`src/rtl/mmio_bus_arbiter.sv`:
```
// Two-master arbiter in front of the FPro MMIO bus.
// Each transaction is latched, issued as a single registered bus strobe and
// acknowledged one cycle later with the captured read data. Grants alternate
// (or favour M0 when FIXED_PRIO=1), and a master that latches lock=1 keeps
// the bus for its follow-up transaction so read-modify-write stays atomic.
module mmio_bus_arbiter #(
  parameter int FIXED_PRIO = 0,
  parameter int AW = 21,
  parameter int DW = 32
) (
  input  logic          clk,
  input  logic          reset,
  input  logic          m0_req,
  input  logic          m0_rd,
  input  logic          m0_wr,
  input  logic          m0_lock,
  input  logic [AW-1:0] m0_addr,
  input  logic [DW-1:0] m0_wr_data,
  output logic          m0_ack,
  output logic          m0_err,
  output logic [DW-1:0] m0_rd_data,
  input  logic          m1_req,
  input  logic          m1_rd,
  input  logic          m1_wr,
  input  logic          m1_lock,
  input  logic [AW-1:0] m1_addr,
  input  logic [DW-1:0] m1_wr_data,
  output logic          m1_ack,
  output logic          m1_err,
  output logic [DW-1:0] m1_rd_data,
  output logic          mmio_cs,
  output logic          mmio_rd,
  output logic          mmio_wr,
  output logic [AW-1:0] mmio_addr,
  output logic [DW-1:0] mmio_wr_data,
  input  logic [DW-1:0] mmio_rd_data,
  output logic          owner
);

  typedef enum logic [1:0] {IDLE, ISSUE, ACK, LOCKED} state_t;

  state_t  state_reg;
  logic    rr_prefer_reg;   // master preferred on a simultaneous request
  logic    lat_rd_reg;
  logic    lat_wr_reg;
  logic    lat_lock_reg;

  logic          grant_valid;
  logic          grant_sel;
  logic          sel_rd;
  logic          sel_wr;
  logic          sel_lock;
  logic [AW-1:0] sel_addr;
  logic [DW-1:0] sel_wr_data;
  logic          owner_lock_now;
  logic          issue_legal;
  logic [DW-1:0] issue_data;

  // Arbitration: who may start a transaction this cycle
  always_comb begin
    grant_valid = 1'b0;
    grant_sel   = 1'b0;
    case (state_reg)
      IDLE: begin
        grant_valid = m0_req | m1_req;
        if (m0_req && m1_req)
          grant_sel = (FIXED_PRIO != 0) ? 1'b0 : rr_prefer_reg;
        else
          grant_sel = m1_req;
      end
      LOCKED: begin
        // Only the lock holder is looked at; the other master waits
        grant_sel   = owner;
        grant_valid = owner ? m1_req : m0_req;
      end
      default: ;
    endcase
  end

  // Command mux for the selected master and data for the completion
  always_comb begin
    sel_rd         = grant_sel ? m1_rd      : m0_rd;
    sel_wr         = grant_sel ? m1_wr      : m0_wr;
    sel_lock       = grant_sel ? m1_lock    : m0_lock;
    sel_addr       = grant_sel ? m1_addr    : m0_addr;
    sel_wr_data    = grant_sel ? m1_wr_data : m0_wr_data;
    owner_lock_now = owner ? m1_lock : m0_lock;
    issue_legal    = lat_rd_reg ^ lat_wr_reg;
    issue_data     = (issue_legal && lat_rd_reg) ? mmio_rd_data : '0;
  end

  // Arbiter FSM with all bus and completion outputs registered
  always_ff @(posedge clk) begin
    if (!reset) begin
      state_reg     <= IDLE;
      rr_prefer_reg <= 1'b0;
      lat_rd_reg    <= 1'b0;
      lat_wr_reg    <= 1'b0;
      lat_lock_reg  <= 1'b0;
      owner         <= 1'b0;
      mmio_cs       <= 1'b0;
      mmio_rd       <= 1'b0;
      mmio_wr       <= 1'b0;
      mmio_addr     <= '0;
      mmio_wr_data  <= '0;
      m0_ack        <= 1'b0;
      m0_err        <= 1'b0;
      m0_rd_data    <= '0;
      m1_ack        <= 1'b0;
      m1_err        <= 1'b0;
      m1_rd_data    <= '0;
    end else begin
      case (state_reg)
        IDLE, LOCKED: begin
          if (grant_valid) begin
            owner        <= grant_sel;
            lat_rd_reg   <= sel_rd;
            lat_wr_reg   <= sel_wr;
            lat_lock_reg <= sel_lock;
            mmio_addr    <= sel_addr;
            mmio_wr_data <= sel_wr_data;
            // An illegal command never reaches the bus
            mmio_cs      <= sel_rd ^ sel_wr;
            mmio_rd      <= sel_rd & ~sel_wr;
            mmio_wr      <= sel_wr & ~sel_rd;
            state_reg    <= ISSUE;
          end else if (state_reg == LOCKED && !owner_lock_now) begin
            state_reg <= IDLE;
          end
        end
        ISSUE: begin
          mmio_cs <= 1'b0;
          mmio_rd <= 1'b0;
          mmio_wr <= 1'b0;
          if (owner) begin
            m1_ack     <= 1'b1;
            m1_err     <= ~issue_legal;
            m1_rd_data <= issue_data;
          end else begin
            m0_ack     <= 1'b1;
            m0_err     <= ~issue_legal;
            m0_rd_data <= issue_data;
          end
          state_reg <= ACK;
        end
        ACK: begin
          m0_ack        <= 1'b0;
          m0_err        <= 1'b0;
          m0_rd_data    <= '0;
          m1_ack        <= 1'b0;
          m1_err        <= 1'b0;
          m1_rd_data    <= '0;
          rr_prefer_reg <= ~owner;
          state_reg     <= lat_lock_reg ? LOCKED : IDLE;
        end
        default: state_reg <= IDLE;
      endcase
    end
  end

endmodule

```
`config.mk`:
```
export PLATFORM = ihp-sg13g2
export DESIGN_NAME = mmio_bus_arbiter
export DESIGN_NICKNAME = d
export VERILOG_FILES = /design/src/rtl/mmio_bus_arbiter.sv
export SDC_FILE = /design/constraint.sdc
export NUM_CORES = 1
export LEC_CHECK = 0
export ABC_CLOCK_PERIOD_IN_PS = 1050
export BUFFER_PORTS_ARGS = -buffer_cell sg13g2_buf_2
export CAP_MARGIN = 20
export CORE_MARGIN = 25
export CORE_UTILIZATION = 44
export DETAILED_ROUTE_END_ITERATION = 8
export MAX_ROUTING_LAYER = Metal4
export PLACE_DENSITY = 0.75
export RECOVER_POWER = 25
export SKIP_CTS_REPAIR_TIMING = 1
export SYNTH_ARGS = -nofsm -noshare
export SYNTH_HDL_FRONTEND = slang
export SYNTH_SLANG_ARGS = --single-unit
```
`constraint.sdc`:
```
create_clock -name clk -period 1.05 [get_ports clk]
set_input_delay 0.0525 -clock clk [delete_from_list [all_inputs] [get_ports clk]]
set_output_delay 0.0525 -clock clk [all_outputs]
set_load 0.01 [all_outputs]
```
## After elaboration in Yosys (flattened, before gate mapping)

Cells that the tools add are included.

- Bitwise gates (word level): 9
- Eq/ne operators: 7
- Muxes and demuxes: 33
- Add/sub/neg operators: 0
- Divide/modulo/power cells: 0
- Reductions and logical operators: 12
- Shifts and indexed selects: 0
- $mul: 0
- Magnitude comparators: 0

Operator list:

| cell | count |
|---|---|
| 32-bit two-way mux | 4 |
| 32-bit one-hot mux with 2 select lines | 2 |
| 21-bit two-way mux | 1 |
| 1-bit one-hot mux with 2 select lines | 9 |
| 1-bit two-way mux | 13 |
| 2-bit AND reduction | 4 |
| 2-bit two-way mux | 3 |
| 2-bit inequality test, second input constant | 3 |
| 2-bit one-hot mux with 3 select lines | 1 |
| 2-bit == test, second input constant | 2 |
| 1-bit inverter | 4 |
| 2-bit nonzero test | 2 |
| 1-bit logical AND | 3 |
| 3-bit inequality test, second input constant | 1 |
| 1-bit AND | 2 |
| 2-bit by 1-bit == test with 1-bit output, second input constant | 1 |
| 2-bit logical NOT | 1 |
| 2-bit OR reduction | 1 |
| 1-bit bitwise XOR | 2 |
| 1-bit logical NOT | 1 |
| 1-bit OR | 1 |

- Bits of input ports: 148
- Memories: 0
- Logic and storage cells: 78
- Bits in latches: 0
- Output and inout bits: 125
- Memory bits (read-only): 0
- Bits in writable memories: 0
- Register bits after elaboration: 131

## Depth between registers and ports, before layout

Gate-level depths: netlist (run 1).

- Depth in word-level cells: 8
- Depth in mapped cells: 8
- Depth with buffers taken out: 5

## Worst setup path before layout (run 1)

OpenSTA, ideal clock, no wires.

- Path kind: register to register
- Start point: reg owner
- End point: reg mmio_cs
- Cell stages (with the launch flop): 8
- Period minus slack after synthesis: 1.087 ns
- Required time: 0.923 ns
- Slack: -0.037 ns
- Arrival time: 0.960 ns
- Cells stage by stage: dfrbpq_1 -> buf_4 -> nand3_1 -> nand2_1 -> buf_8 -> buf_16 -> mux2_2 -> o21ai_1

- Word-level cells in the longest chain between the ends: 5

RTL lines:

| what | line | text |
|---|---|---|
| from (decl) | 37 | `output logic owner` |
| from (signal assigned) | 116 | `owner <= grant_sel;` |
| 1-bit one-hot mux with 2 select lines | 63 | `case (state_reg)` |
| 1-bit two-way mux (on tied branches) | 82, 83 |  |
| 1-bit bitwise XOR | 123 | `mmio_cs <= sel_rd ^ sel_wr;` |
| 1-bit two-way mux | 115 | `if (grant_valid) begin` |
| 1-bit one-hot mux with 2 select lines | 113 | `case (state_reg)` |
| to (signal assigned) | 123 |  |
| to (decl) | 31 | `output logic mmio_cs,` |

Parallel ways exist; a longest one is shown, timed or not. The select of a mux whose other input is x is not followed.
A chain may end at the register's enable or synchronous reset.

## Final worst setup path (run 1)

- Start point: reg owner
- End point: reg mmio_addr[0]

- Word-level cells in the longest chain between the ends: 3

RTL lines:

| what | line | text |
|---|---|---|
| 1-bit two-way mux | 74 | `grant_valid = owner ? m1_req : m0_req;` |
| 1-bit one-hot mux with 2 select lines | 63 |  |
| 2-bit AND reduction (no source line) | - |  |
| to (signal assigned) | 120 | `mmio_addr <= sel_addr;` |
| to (decl) | 34 | `output logic [AW-1:0] mmio_addr,` |

Parallel ways exist; a longest one is shown, timed or not.

==> results.yml, run 1 <==
outcome:
  status: "finished with violations"
  violations: "fanout limit, setup timing"
synth:
  ys_ff_latch: 131
  ys_types: 27
  ys_top_cells_by_area: "dfrbpq_1 52%, a21oi_1 10%, a21oi_2 5.9%"
  synthCells: 720
  yosysTopAreaCell: "dfrbpq_1"
  syn-cell-area_mm2: 0.0123
  ys_warn_count: 1
  yosys-top-cells-count: "135 x a21oi_1, 131 x dfrbpq_1, 98 x nand2_1"
  yosys.area.top_type_share: 0.523
  yosysMostFrequentCell: "a21oi_1"
  ys_seq_area_frac: 0.523
  synth_area_per_cell_um2: 17.0
  synth_flop_cell: "dfrbpq_1"
routing:
  antenna_left: 0
  drt_first_pass_iters: 5
  drc_errors: 0
  wl_um: 42000
  viasPerCell: 5.74
  wire_per_inst_um: 30.4
  dr.first_iter.drc_count: 602
  vias: 7944
sta:
  clock_skew_ns: 0.00606
  finalCritPeriodShare: 1.19
  finalHoldViolCount: 0
  rsz0062_at_grt: "true"
  tightestPinTransition_ns: 0.219
  tns_ns: -6.52
  drv_fanout: 1
  max_freq_mhz: 798
  fin_ws_ns: -0.203
  fin_crit_ns: 1.25
  report.final.slew_viol_count: 0
  max-slew-margin-rel: 0.913
  setup-violations-final: 61
floorplanning:
  fp.dieW_um: 217
  die_h_um: 217
  start_util: 0.454
  rows: 43
  nWellTaps: 0
  io_pins: 273
  fp.dieArea_mm2: 0.0471
  core-area_mm2: 0.0270
pwr:
  power.density_mw_per_mm2: 813
  swShare: 0.206
  p_sw_mw: 3.42
  peakVddDrop_mv: 21.1
  leakage_nw: 630
  power_frac_seq: 0.448
  intPower_mw: 13.2
  power_frac_comb: 0.164
  pwr-share-clk: 0.388
layout:
  nFillCells: 1069
  fin_area_mm2: 0.0204
  final_cells: 1383
  ff_latch_area_mm2: 0.00642
  diodes: 0
  num-nets-final: 1530
  drive_gt1_frac: 0.319
  multi_input_area_mm2: 0.00486
  largestRegisters: "m0_rd_data x32, m1_rd_data x32, mmio_wr_data x32"
  area_growth_syn_to_layout_pct: 66.1
global_route:
  first_global_vias: 7081
  grt_pass1_wl_um: 49100
  use_metal4: 0.000736
  grtUsagemetal2: 0.212
  grt_max_degree: 17
  grtUsagemetal3: 0.155
  busiest_layer: "Metal2"
  antenna_found_initial: 0
  groute.usage.overall: 0.126
  overflow: 0
setup_path:
  critPathKind: "reg -> reg"
  cp-end-kind: "flop"
  crit_path_start_kind: "flop"
  critPathArrivalTime_ns: 1.49
  critical_path.max_fanout: 6
  required_ns: 1.29
min_path:
  hold_class: "in -> reg"
clock_tree:
  htreeDepth: 5
  clock-root-buffer: "buf_8"
  cts_made_buffers: 49
  cts_tree: "done"
  clock_latency_ns: 0.37
  worst_setup_hold_path_clk_slew_ns: 0.03
  cts.sinks: 131
  cts_buffer_depth: 3
flow_run:
  maxCapViolations: 0
placement:
  place.port_buffers: 272
  dp_hpwl_um: 26900
  dp_cells: 1181
  placed_area_mm2: 0.0162
  place_congestion: 0.738
power groups by stage:
stage | clock [mW] | combinational [mW] | sequential (mW)
finish | 6.42 | 2.72 | 7.43
global route | 6.72 | 2.90 | 7.45
CTS | 6.45 | 2.11 | 7.40
detailed placement | 0 | 2.10 | 7.45
global placement | 0 | 2.07 | 7.44
floorplan | 0 | 1.09 | 7.48
cell type report:
| cell class | count | area share |
|---|---|---|
| inverter | 3 | 0.000801 |
| clock inverter | 3 | 0.000801 |
| timing repair buffer | 551 | 0.324 |
| multi-input combinational | 515 | 0.238 |
| sequential | 131 | 0.315 |
| tie | 131 | 0.0467 |
| clock buffer | 49 | 0.0738 |
per-layer routing:
metal   routed length [um]  vias to the layer above
Metal5                   0                        -
Metal4                2320                        0
Metal2               21400                     3780
Metal3               18200                      385
Metal1                   -                     3779
metrics by stage:
step           setup WS (ns)  utilization  hold WS [ns]  power [mW]
2_1_floorplan        -0.0323            -         0.154        8.58
3_3_place_gp         -0.0696        0.601         0.220        9.51
3_5_place_dp         -0.0971        0.601         0.222        9.55
4_1_cts               -0.105        0.658        -0.161        16.0
5_1_grt               -0.229        0.755        0.0963        17.1
6_report              -0.203        0.755        0.0946        16.6
critical path: stages (launching register included):
cell and delay, ns:
dfrbpq_2 0.18, mux2_1 0.16, and3_1 0.11, buf_1 0.07, a21o_2 0.17, buf_8 0.10, buf_8 0.08, o21ai_1 0.17
a21oi_1 0.08
cells in the final DEF (no fill, tap or decap):
cell type	Yosys	routed
a21o_1	2	1
a21o_2	0	1
a21oi_1	135	131
a21oi_2	50	54
a22oi_1	5	5
and2_1	3	3
and2_2	1	1
and3_1	1	1
buf_1	28	83
buf_16	7	19
buf_2	15	265
buf_4	11	22
buf_8	9	66
dfrbpq_1	131	128
dfrbpq_2	0	3
dlygate4sd3_1	0	145
inv_1	3	6
mux2_1	1	1
mux2_2	1	1
nand2_1	98	96
nand2_2	0	2
nand2b_1	4	2
nand2b_2	0	2
nand3_1	67	67
nor2_1	11	10
nor2_2	1	2
nor2b_1	8	6
nor2b_2	0	2
nor3_2	0	1
o21ai_1	59	59
or2_1	66	66
tiehi	1	131
xnor2_1	1	1
worst paths after layout:
kind / cells after the start / slack [ns] / to / start
worst max register to register: 8 / -0.20 / mmio_addr[0] / owner
worst max-delay path: 8 / -0.20 / mmio_addr[0] / owner
worst min register to register: 2 / 0.29 / mmio_wr / mmio_wr
worst min-delay path: 6 / 0.09 / state_reg[1] / m0_req
kinds of logic (layout without fill, tap and decap cells):
kind of cell,after synthesis,after routing,share of synthesized area
buffers and inverters,73,606,0.0852
xor gates and xnor gates,1,1,0.00118
other,1,131,0.000592
DFF,131,131,0.523
muxes,2,2,0.00311
and+or+nand+nor,261,261,0.178
AOI/OAI and AO/OA,251,251,0.209
No activity file was read; power rests on OpenSTA's default activity.
==> run 2, diff against run 1 <==
Settings changed: PLACE_DENSITY 0.75 to 0.86.
==> run 2 against run 1 <==
The run still ends with fanout limit, setup timing unresolved. Total power rose by 1.4%. Global-route usage rose by 0.55 points. Clock-buffer cell count did not move. Flip-flop and latch count did not move. Design area rose by 1.9%. Hold slack improved by 0.010 ns. Critical path type unchanged.
==> results.yml, run 2 (synthesis results as in run 1) <==
outcome:
  status: "finished with violations"
  violations: "fanout limit, setup timing"
floorplanning:
  nWellTaps: 0
  die_h_um: 217
  rows: 43
  io_pins: 273
  fp.dieArea_mm2: 0.0471
  start_util: 0.454
  fp.dieW_um: 217
  core-area_mm2: 0.0270
pwr:
  power.density_mw_per_mm2: 809
  power_mw: 16.8
  leakage_nw: 628
  peakVddDrop_mv: 17.2
layout:
  diodes: 0
  area_growth_syn_to_layout_pct: 69.3
  final_common_cell: "buf_2"
  drive_gt1_frac: 0.342
  ff_latch_area_mm2: 0.00642
  num-nets-final: 1548
  multi_input_area_mm2: 0.00506
  largestRegisters: "m0_rd_data x32, m1_rd_data x32, mmio_wr_data x32"
  nFillCells: 956
  layout_common_cells: "264 x buf_2, 144 x dlygate4sd3_1, 131 x tiehi, 129 x dfrbpq_1, 102 x buf_1"
  final_cells: 1401
flow_run:
  maxCapViolations: 0
sta:
  drv_fanout: 1
  tightestPinTransition_ns: 0.258
  rsz0062_at_grt: "true"
  fin_crit_ns: 1.27
  finalCritPeriodShare: 1.21
  fin_ws_ns: -0.221
  max_freq_mhz: 787
  setup-violations-final: 83
  clock_skew_ns: 0.00985
  report.final.slew_viol_count: 0
  finalHoldViolCount: 0
  max-slew-margin-rel: 0.897
clock_tree:
  cts_buffer_depth: 3
  clock_latency_ns: 0.37
  clock-root-buffer: "buf_8"
  worst_setup_hold_path_clk_slew_ns: 0.03
  htreeDepth: 5
  cts_tree: "done"
  cts.sinks: 131
  cts_made_buffers: 49
setup_path:
  critPathArrivalTime_ns: 1.50
  required_ns: 1.28
  reg2reg_setup_slack_ns: -0.22
  critPathKind: "reg -> reg"
  ff2ff_path_depth: 7
  cp-end-kind: "flop"
  reg2reg_to: "mmio_addr[19]"
  crit_path_start_kind: "flop"
  timing.rr.start: "owner"
  critical_path.max_fanout: 8
min_path:
  whs_path_depth: 4
  hold_start: "m0_addr[19]"
  hold_end: "mmio_addr[19]"
  hold_class: "in -> reg"
routing:
  drc_errors: 0
  wire_per_inst_um: 34.1
  viasPerCell: 6.03
  dr.first_iter.drc_count: 957
  vias: 8449
  drt_first_pass_iters: 5
  antenna_left: 0
  wl_um: 47800
placement:
  place.port_buffers: 272
  dp_cells: 1186
  dp_hpwl_um: 27900
  place_congestion: 0.760
global_route:
  first_global_vias: 7008
  grt_max_degree: 17
  groute.usage.overall: 0.131
  grt_pass1_wl_um: 50600
  antenna_found_initial: 0
  overflow: 0
## run 2: changes by cell type in the layout (fill, tap and decap cells not counted), moves of 2 or more
cell and change:
a21oi_1 -39, a21oi_2 +39, buf_1 +19, buf_16 +2
nand2_1 -2, nand2_2 +2
## run 2: layer usage
metal | wire (um) | track usage | vias to the layer above
Metal5 | 0 | - | -
Metal4 | 4070 | 0.000828 | 0
Metal3 | 19900 | 0.161 | 605
Metal2 | 23900 | 0.223 | 4042
Metal1 | - | - | 3802
## run 2: power breakdown
group          internal [mW]  switching, mW
Combinational           1.40           1.51
Clock                   4.52           1.94
Sequential              7.26          0.182
## run 2: final cells by class
| cell class | count | area share |
|---|---|---|
| timing repair buffer | 569 | 0.327 |
| sequential | 131 | 0.309 |
| multi-input combinational | 515 | 0.244 |
| clock buffer | 49 | 0.0724 |
| tie | 131 | 0.0458 |
| clock inverter | 3 | 0.000786 |
| inverter | 3 | 0.000786 |
## run 2: how the worst max path moves through the flow
stage	start	to	slack [ns]	depth (start not counted)
floorplan	state_reg[1]	mmio_cs	-0.03	8
global placement	owner	mmio_wr_data[14]	-0.04	7
detailed placement	owner	mmio_wr_data[11]	-0.38	9
CTS	state_reg[1]	mmio_wr_data[11]	-0.45	9
global route	owner	mmio_addr[9]	-0.30	8
finish	owner	mmio_addr[19]	-0.22	7
## run 2: critical path, stage by stage, from the launching register on
cell      delay (ns)
dfrbpq_1        0.20
mux2_1          0.20
and3_1          0.12
a21o_2          0.17
buf_8           0.11
buf_8           0.09
o21ai_1         0.15
a21oi_1         0.10
## run 2: through the flow
step | hold WS (ns) | setup WS, ns | utilization | area [um^2] | setup TNS, ns
floorplan | 0.154 | -0.0323 | - | 13200 | -0.0323
global placement | 0.220 | -0.0443 | 0.599 | 16200 | -1.81
detailed placement | 0.222 | -0.383 | 0.600 | 16200 | -7.94
CTS | -0.177 | -0.449 | 0.656 | 17700 | -10.85
global route | 0.117 | -0.304 | 0.769 | 20800 | -15.86
finish | 0.105 | -0.221 | 0.769 | 20800 | -10.46
==> run 3, diff against run 2 <==
Settings changed: ABC_AREA from default to 1, PLACE_DENSITY 0.86 to 0.87.
==> run 3 against run 2 <==
The run ends with hold timing, fanout limit, setup timing unresolved. Worst setup slack lost 0.020 ns. Critical endpoint is now mmio_addr[0]. Clock skew shrank 0.00078 ns. Clock power is essentially flat. Non-clock buffer count shrank 11. Via count shrank 2.5%. Register-to-register slack lost 0.02 ns.
==> results.yml, run 3 <==
outcome:
  status: "finished with violations"
  violations: "hold timing, fanout limit, setup timing"
setup_path:
  critical_path.max_fanout: 8
  critPathArrivalTime_ns: 1.51
  crit_path_start_kind: "flop"
  path_cells: "nand3_1, buf_4, nand2_2, buf_8, buf_16, buf_8, o21ai_1, a21oi_1"
  cp-end-kind: "flop"
  crit_path_max_incr_delay_ns: 0.21
  critical_path.slowest_cell: "dfrbpq_2"
  critPathKind: "reg -> reg"
  cpMostUsedCell: "buf_8"
  required_ns: 1.27
pwr:
  power.density_mw_per_mm2: 937
  intPower_mw: 14.3
  power_frac_comb: 0.237
  pwr-share-clk: 0.345
  leakage_nw: 580
  power_frac_seq: 0.418
  swShare: 0.239
  p_sw_mw: 4.49
  peakVddDrop_mv: 13.2
floorplanning:
  fp.dieW_um: 211
  nWellTaps: 0
  fp.dieArea_mm2: 0.0445
  rows: 42
  start_util: 0.448
  die_h_um: 211
  io_pins: 273
  core-area_mm2: 0.0255
clock_tree:
  clock_latency_ns: 0.37
  cts_buffer_depth: 3
  cts.sinks: 131
  cts_tree: "done"
  cts_made_buffers: 49
  worst_setup_hold_path_clk_slew_ns: 0.03
  clock-root-buffer: "buf_8"
  htreeDepth: 5
sta:
  tns_ns: -6.83
  fin_ws_ns: -0.240
  drv_fanout: 1
  max-slew-margin-rel: 0.909
  max_freq_mhz: 775
  setup-violations-final: 95
  report.final.slew_viol_count: 0
  rsz0062_at_grt: "true"
  fin_crit_ns: 1.29
  timing.hold.ws_ns: -0.0257
  tightestPinTransition_ns: 0.228
  clock_skew_ns: 0.00907
  finalHoldViolCount: 1
  finalCritPeriodShare: 1.23
synth:
  ys_warn_count: 1
  synthCells: 672
  ys_types: 23
  yosys-top-cells-count: "131 x dfrbpq_1, 114 x o21ai_1, 109 x a21oi_1"
  synth_area_per_cell_um2: 17.0
  ys_top_cells_by_area: "dfrbpq_1 56%, o21ai_1 9.1%, a21oi_1 8.7%"
  syn-cell-area_mm2: 0.0114
  yosys.area.top_type_share: 0.562
  ys_seq_area_frac: 0.562
  yosysTopAreaCell: "dfrbpq_1"
  synth_flop_cell: "dfrbpq_1"
  yosysMostFrequentCell: "dfrbpq_1"
  ys_ff_latch: 131
routing:
  wl_metal4_um: 4630
  dr.first_iter.drc_count: 781
  wl_um: 47600
  antenna_left: 0
  vias: 8236
  drt_first_pass_iters: 5
  wirelength_metal2_um: 22600
  viasPerCell: 6.08
  drc_errors: 0
  wire_per_inst_um: 35.1
  wl_metal3_um: 20400
placement:
  place_congestion: 0.766
  place.port_buffers: 272
  placed_area_mm2: 0.0153
  dp_hpwl_um: 26700
global_route:
  first_global_vias: 6671
  grt_max_degree: 17
  grt_pass1_wl_um: 48700
  antenna_found_initial: 0
  groute.usage.overall: 0.135
  overflow: 0
min_path:
  hold_class: "in -> reg"
layout:
  largestRegisters: "m0_rd_data x32, m1_rd_data x32, mmio_wr_data x32"
  area_growth_syn_to_layout_pct: 75.6
  ff_latch_area_mm2: 0.00642
  final_common_cell: "buf_2"
  num-nets-final: 1501
  diodes: 0
  multi_input_area_mm2: 0.00422
  fin_area_mm2: 0.0200
  layout_common_cells: "262 x buf_2, 137 x dlygate4sd3_1, 131 x tiehi, 128 x dfrbpq_1, 114 x o21ai_1"
  nFillCells: 865
  drive_gt1_frac: 0.302
flow_run:
  maxCapViolations: 0
-- run 3: cell count changes after synthesis, sizes merged, moves of 18 or more --
cell | before | now
a21oi | 185 | 110
or2 | 66 | 0
o21ai | 59 | 114
nand2b | 4 | 54
nand3 | 67 | 39
nand2 | 98 | 71
nor2 | 12 | 33
a22oi | 5 | 23
-- run 3: power groups by stage --
stage	combinational (mW)	sequential (mW)	clock, mW
final	4.44	7.85	6.49
after global routing	4.70	7.88	6.72
after CTS	3.02	7.80	6.42
after detailed placement	2.99	7.85	0
after global placement	2.91	7.82	0
after floorplan	1.61	7.90	0
-- run 3: kinds of logic (layout without fill, tap and decap cells) --
group | count (synthesis) | in the layout | synth area share
AOI/OAI and AO/OA | 247 | 247 | 0.200
and+or+nand+nor | 217 | 217 | 0.158
DFF | 131 | 131 | 0.562
xor gates and xnor gates | 1 | 1 | 0.00127
other | 1 | 131 | 0.000636
buffers and inverters | 75 | 627 | 0.0773
-- run 3: path summary, 6_finish.rpt --
| check | startpoint | endpoint | slack [ns] | cells past startpoint |
|---|---|---|---|---|
| hold reg to reg | m0_rd_data[0] | m0_rd_data[0] | 0.28 | 2 |
| setup / recovery | state_reg[1] | mmio_addr[0] | -0.24 | 8 |
| hold / removal | m1_addr[11] | mmio_addr[11] | -0.03 | 4 |
| setup reg to reg | state_reg[1] | mmio_addr[0] | -0.24 | 8 |
-- run 3: routing by layer --
metal / part of all wire / global-route usage
Metal5: 0 / -
Metal2: 0.47 / 0.223
Metal3: 0.43 / 0.170
Metal4: 0.097 / 0.00215
-- run 3: area by class of cell --
type | count | share of cell area
multi-input combinational | 465 | 0.211
clock inverter | 3 | 0.000814
inverter | 17 | 0.00543
clock buffer | 49 | 0.0750
sequential | 131 | 0.320
timing repair buffer | 558 | 0.340
tie | 131 | 0.0474
-- run 3: critical path, delay by kind of cell, from the launching register on --
family	cells	cell delay (ns)
buf+inv	4	0.39
compound gates	2	0.38
flops	1	0.21
simple gates	2	0.16
-- run 3: through the flow --
stage	hold slack, ns	utilization	total power, mW	worst slack [ns]	std cells
floorplan	0.166	-	9.52	0.0311	802
global placement	0.238	0.600	10.7	-0.109	1141
detailed placement	0.244	0.601	10.8	-0.273	1143
CTS	-0.153	0.660	17.2	-0.298	1195
global route	-0.00839	0.788	19.3	-0.319	1354
finish	-0.0257	0.788	18.8	-0.240	1354
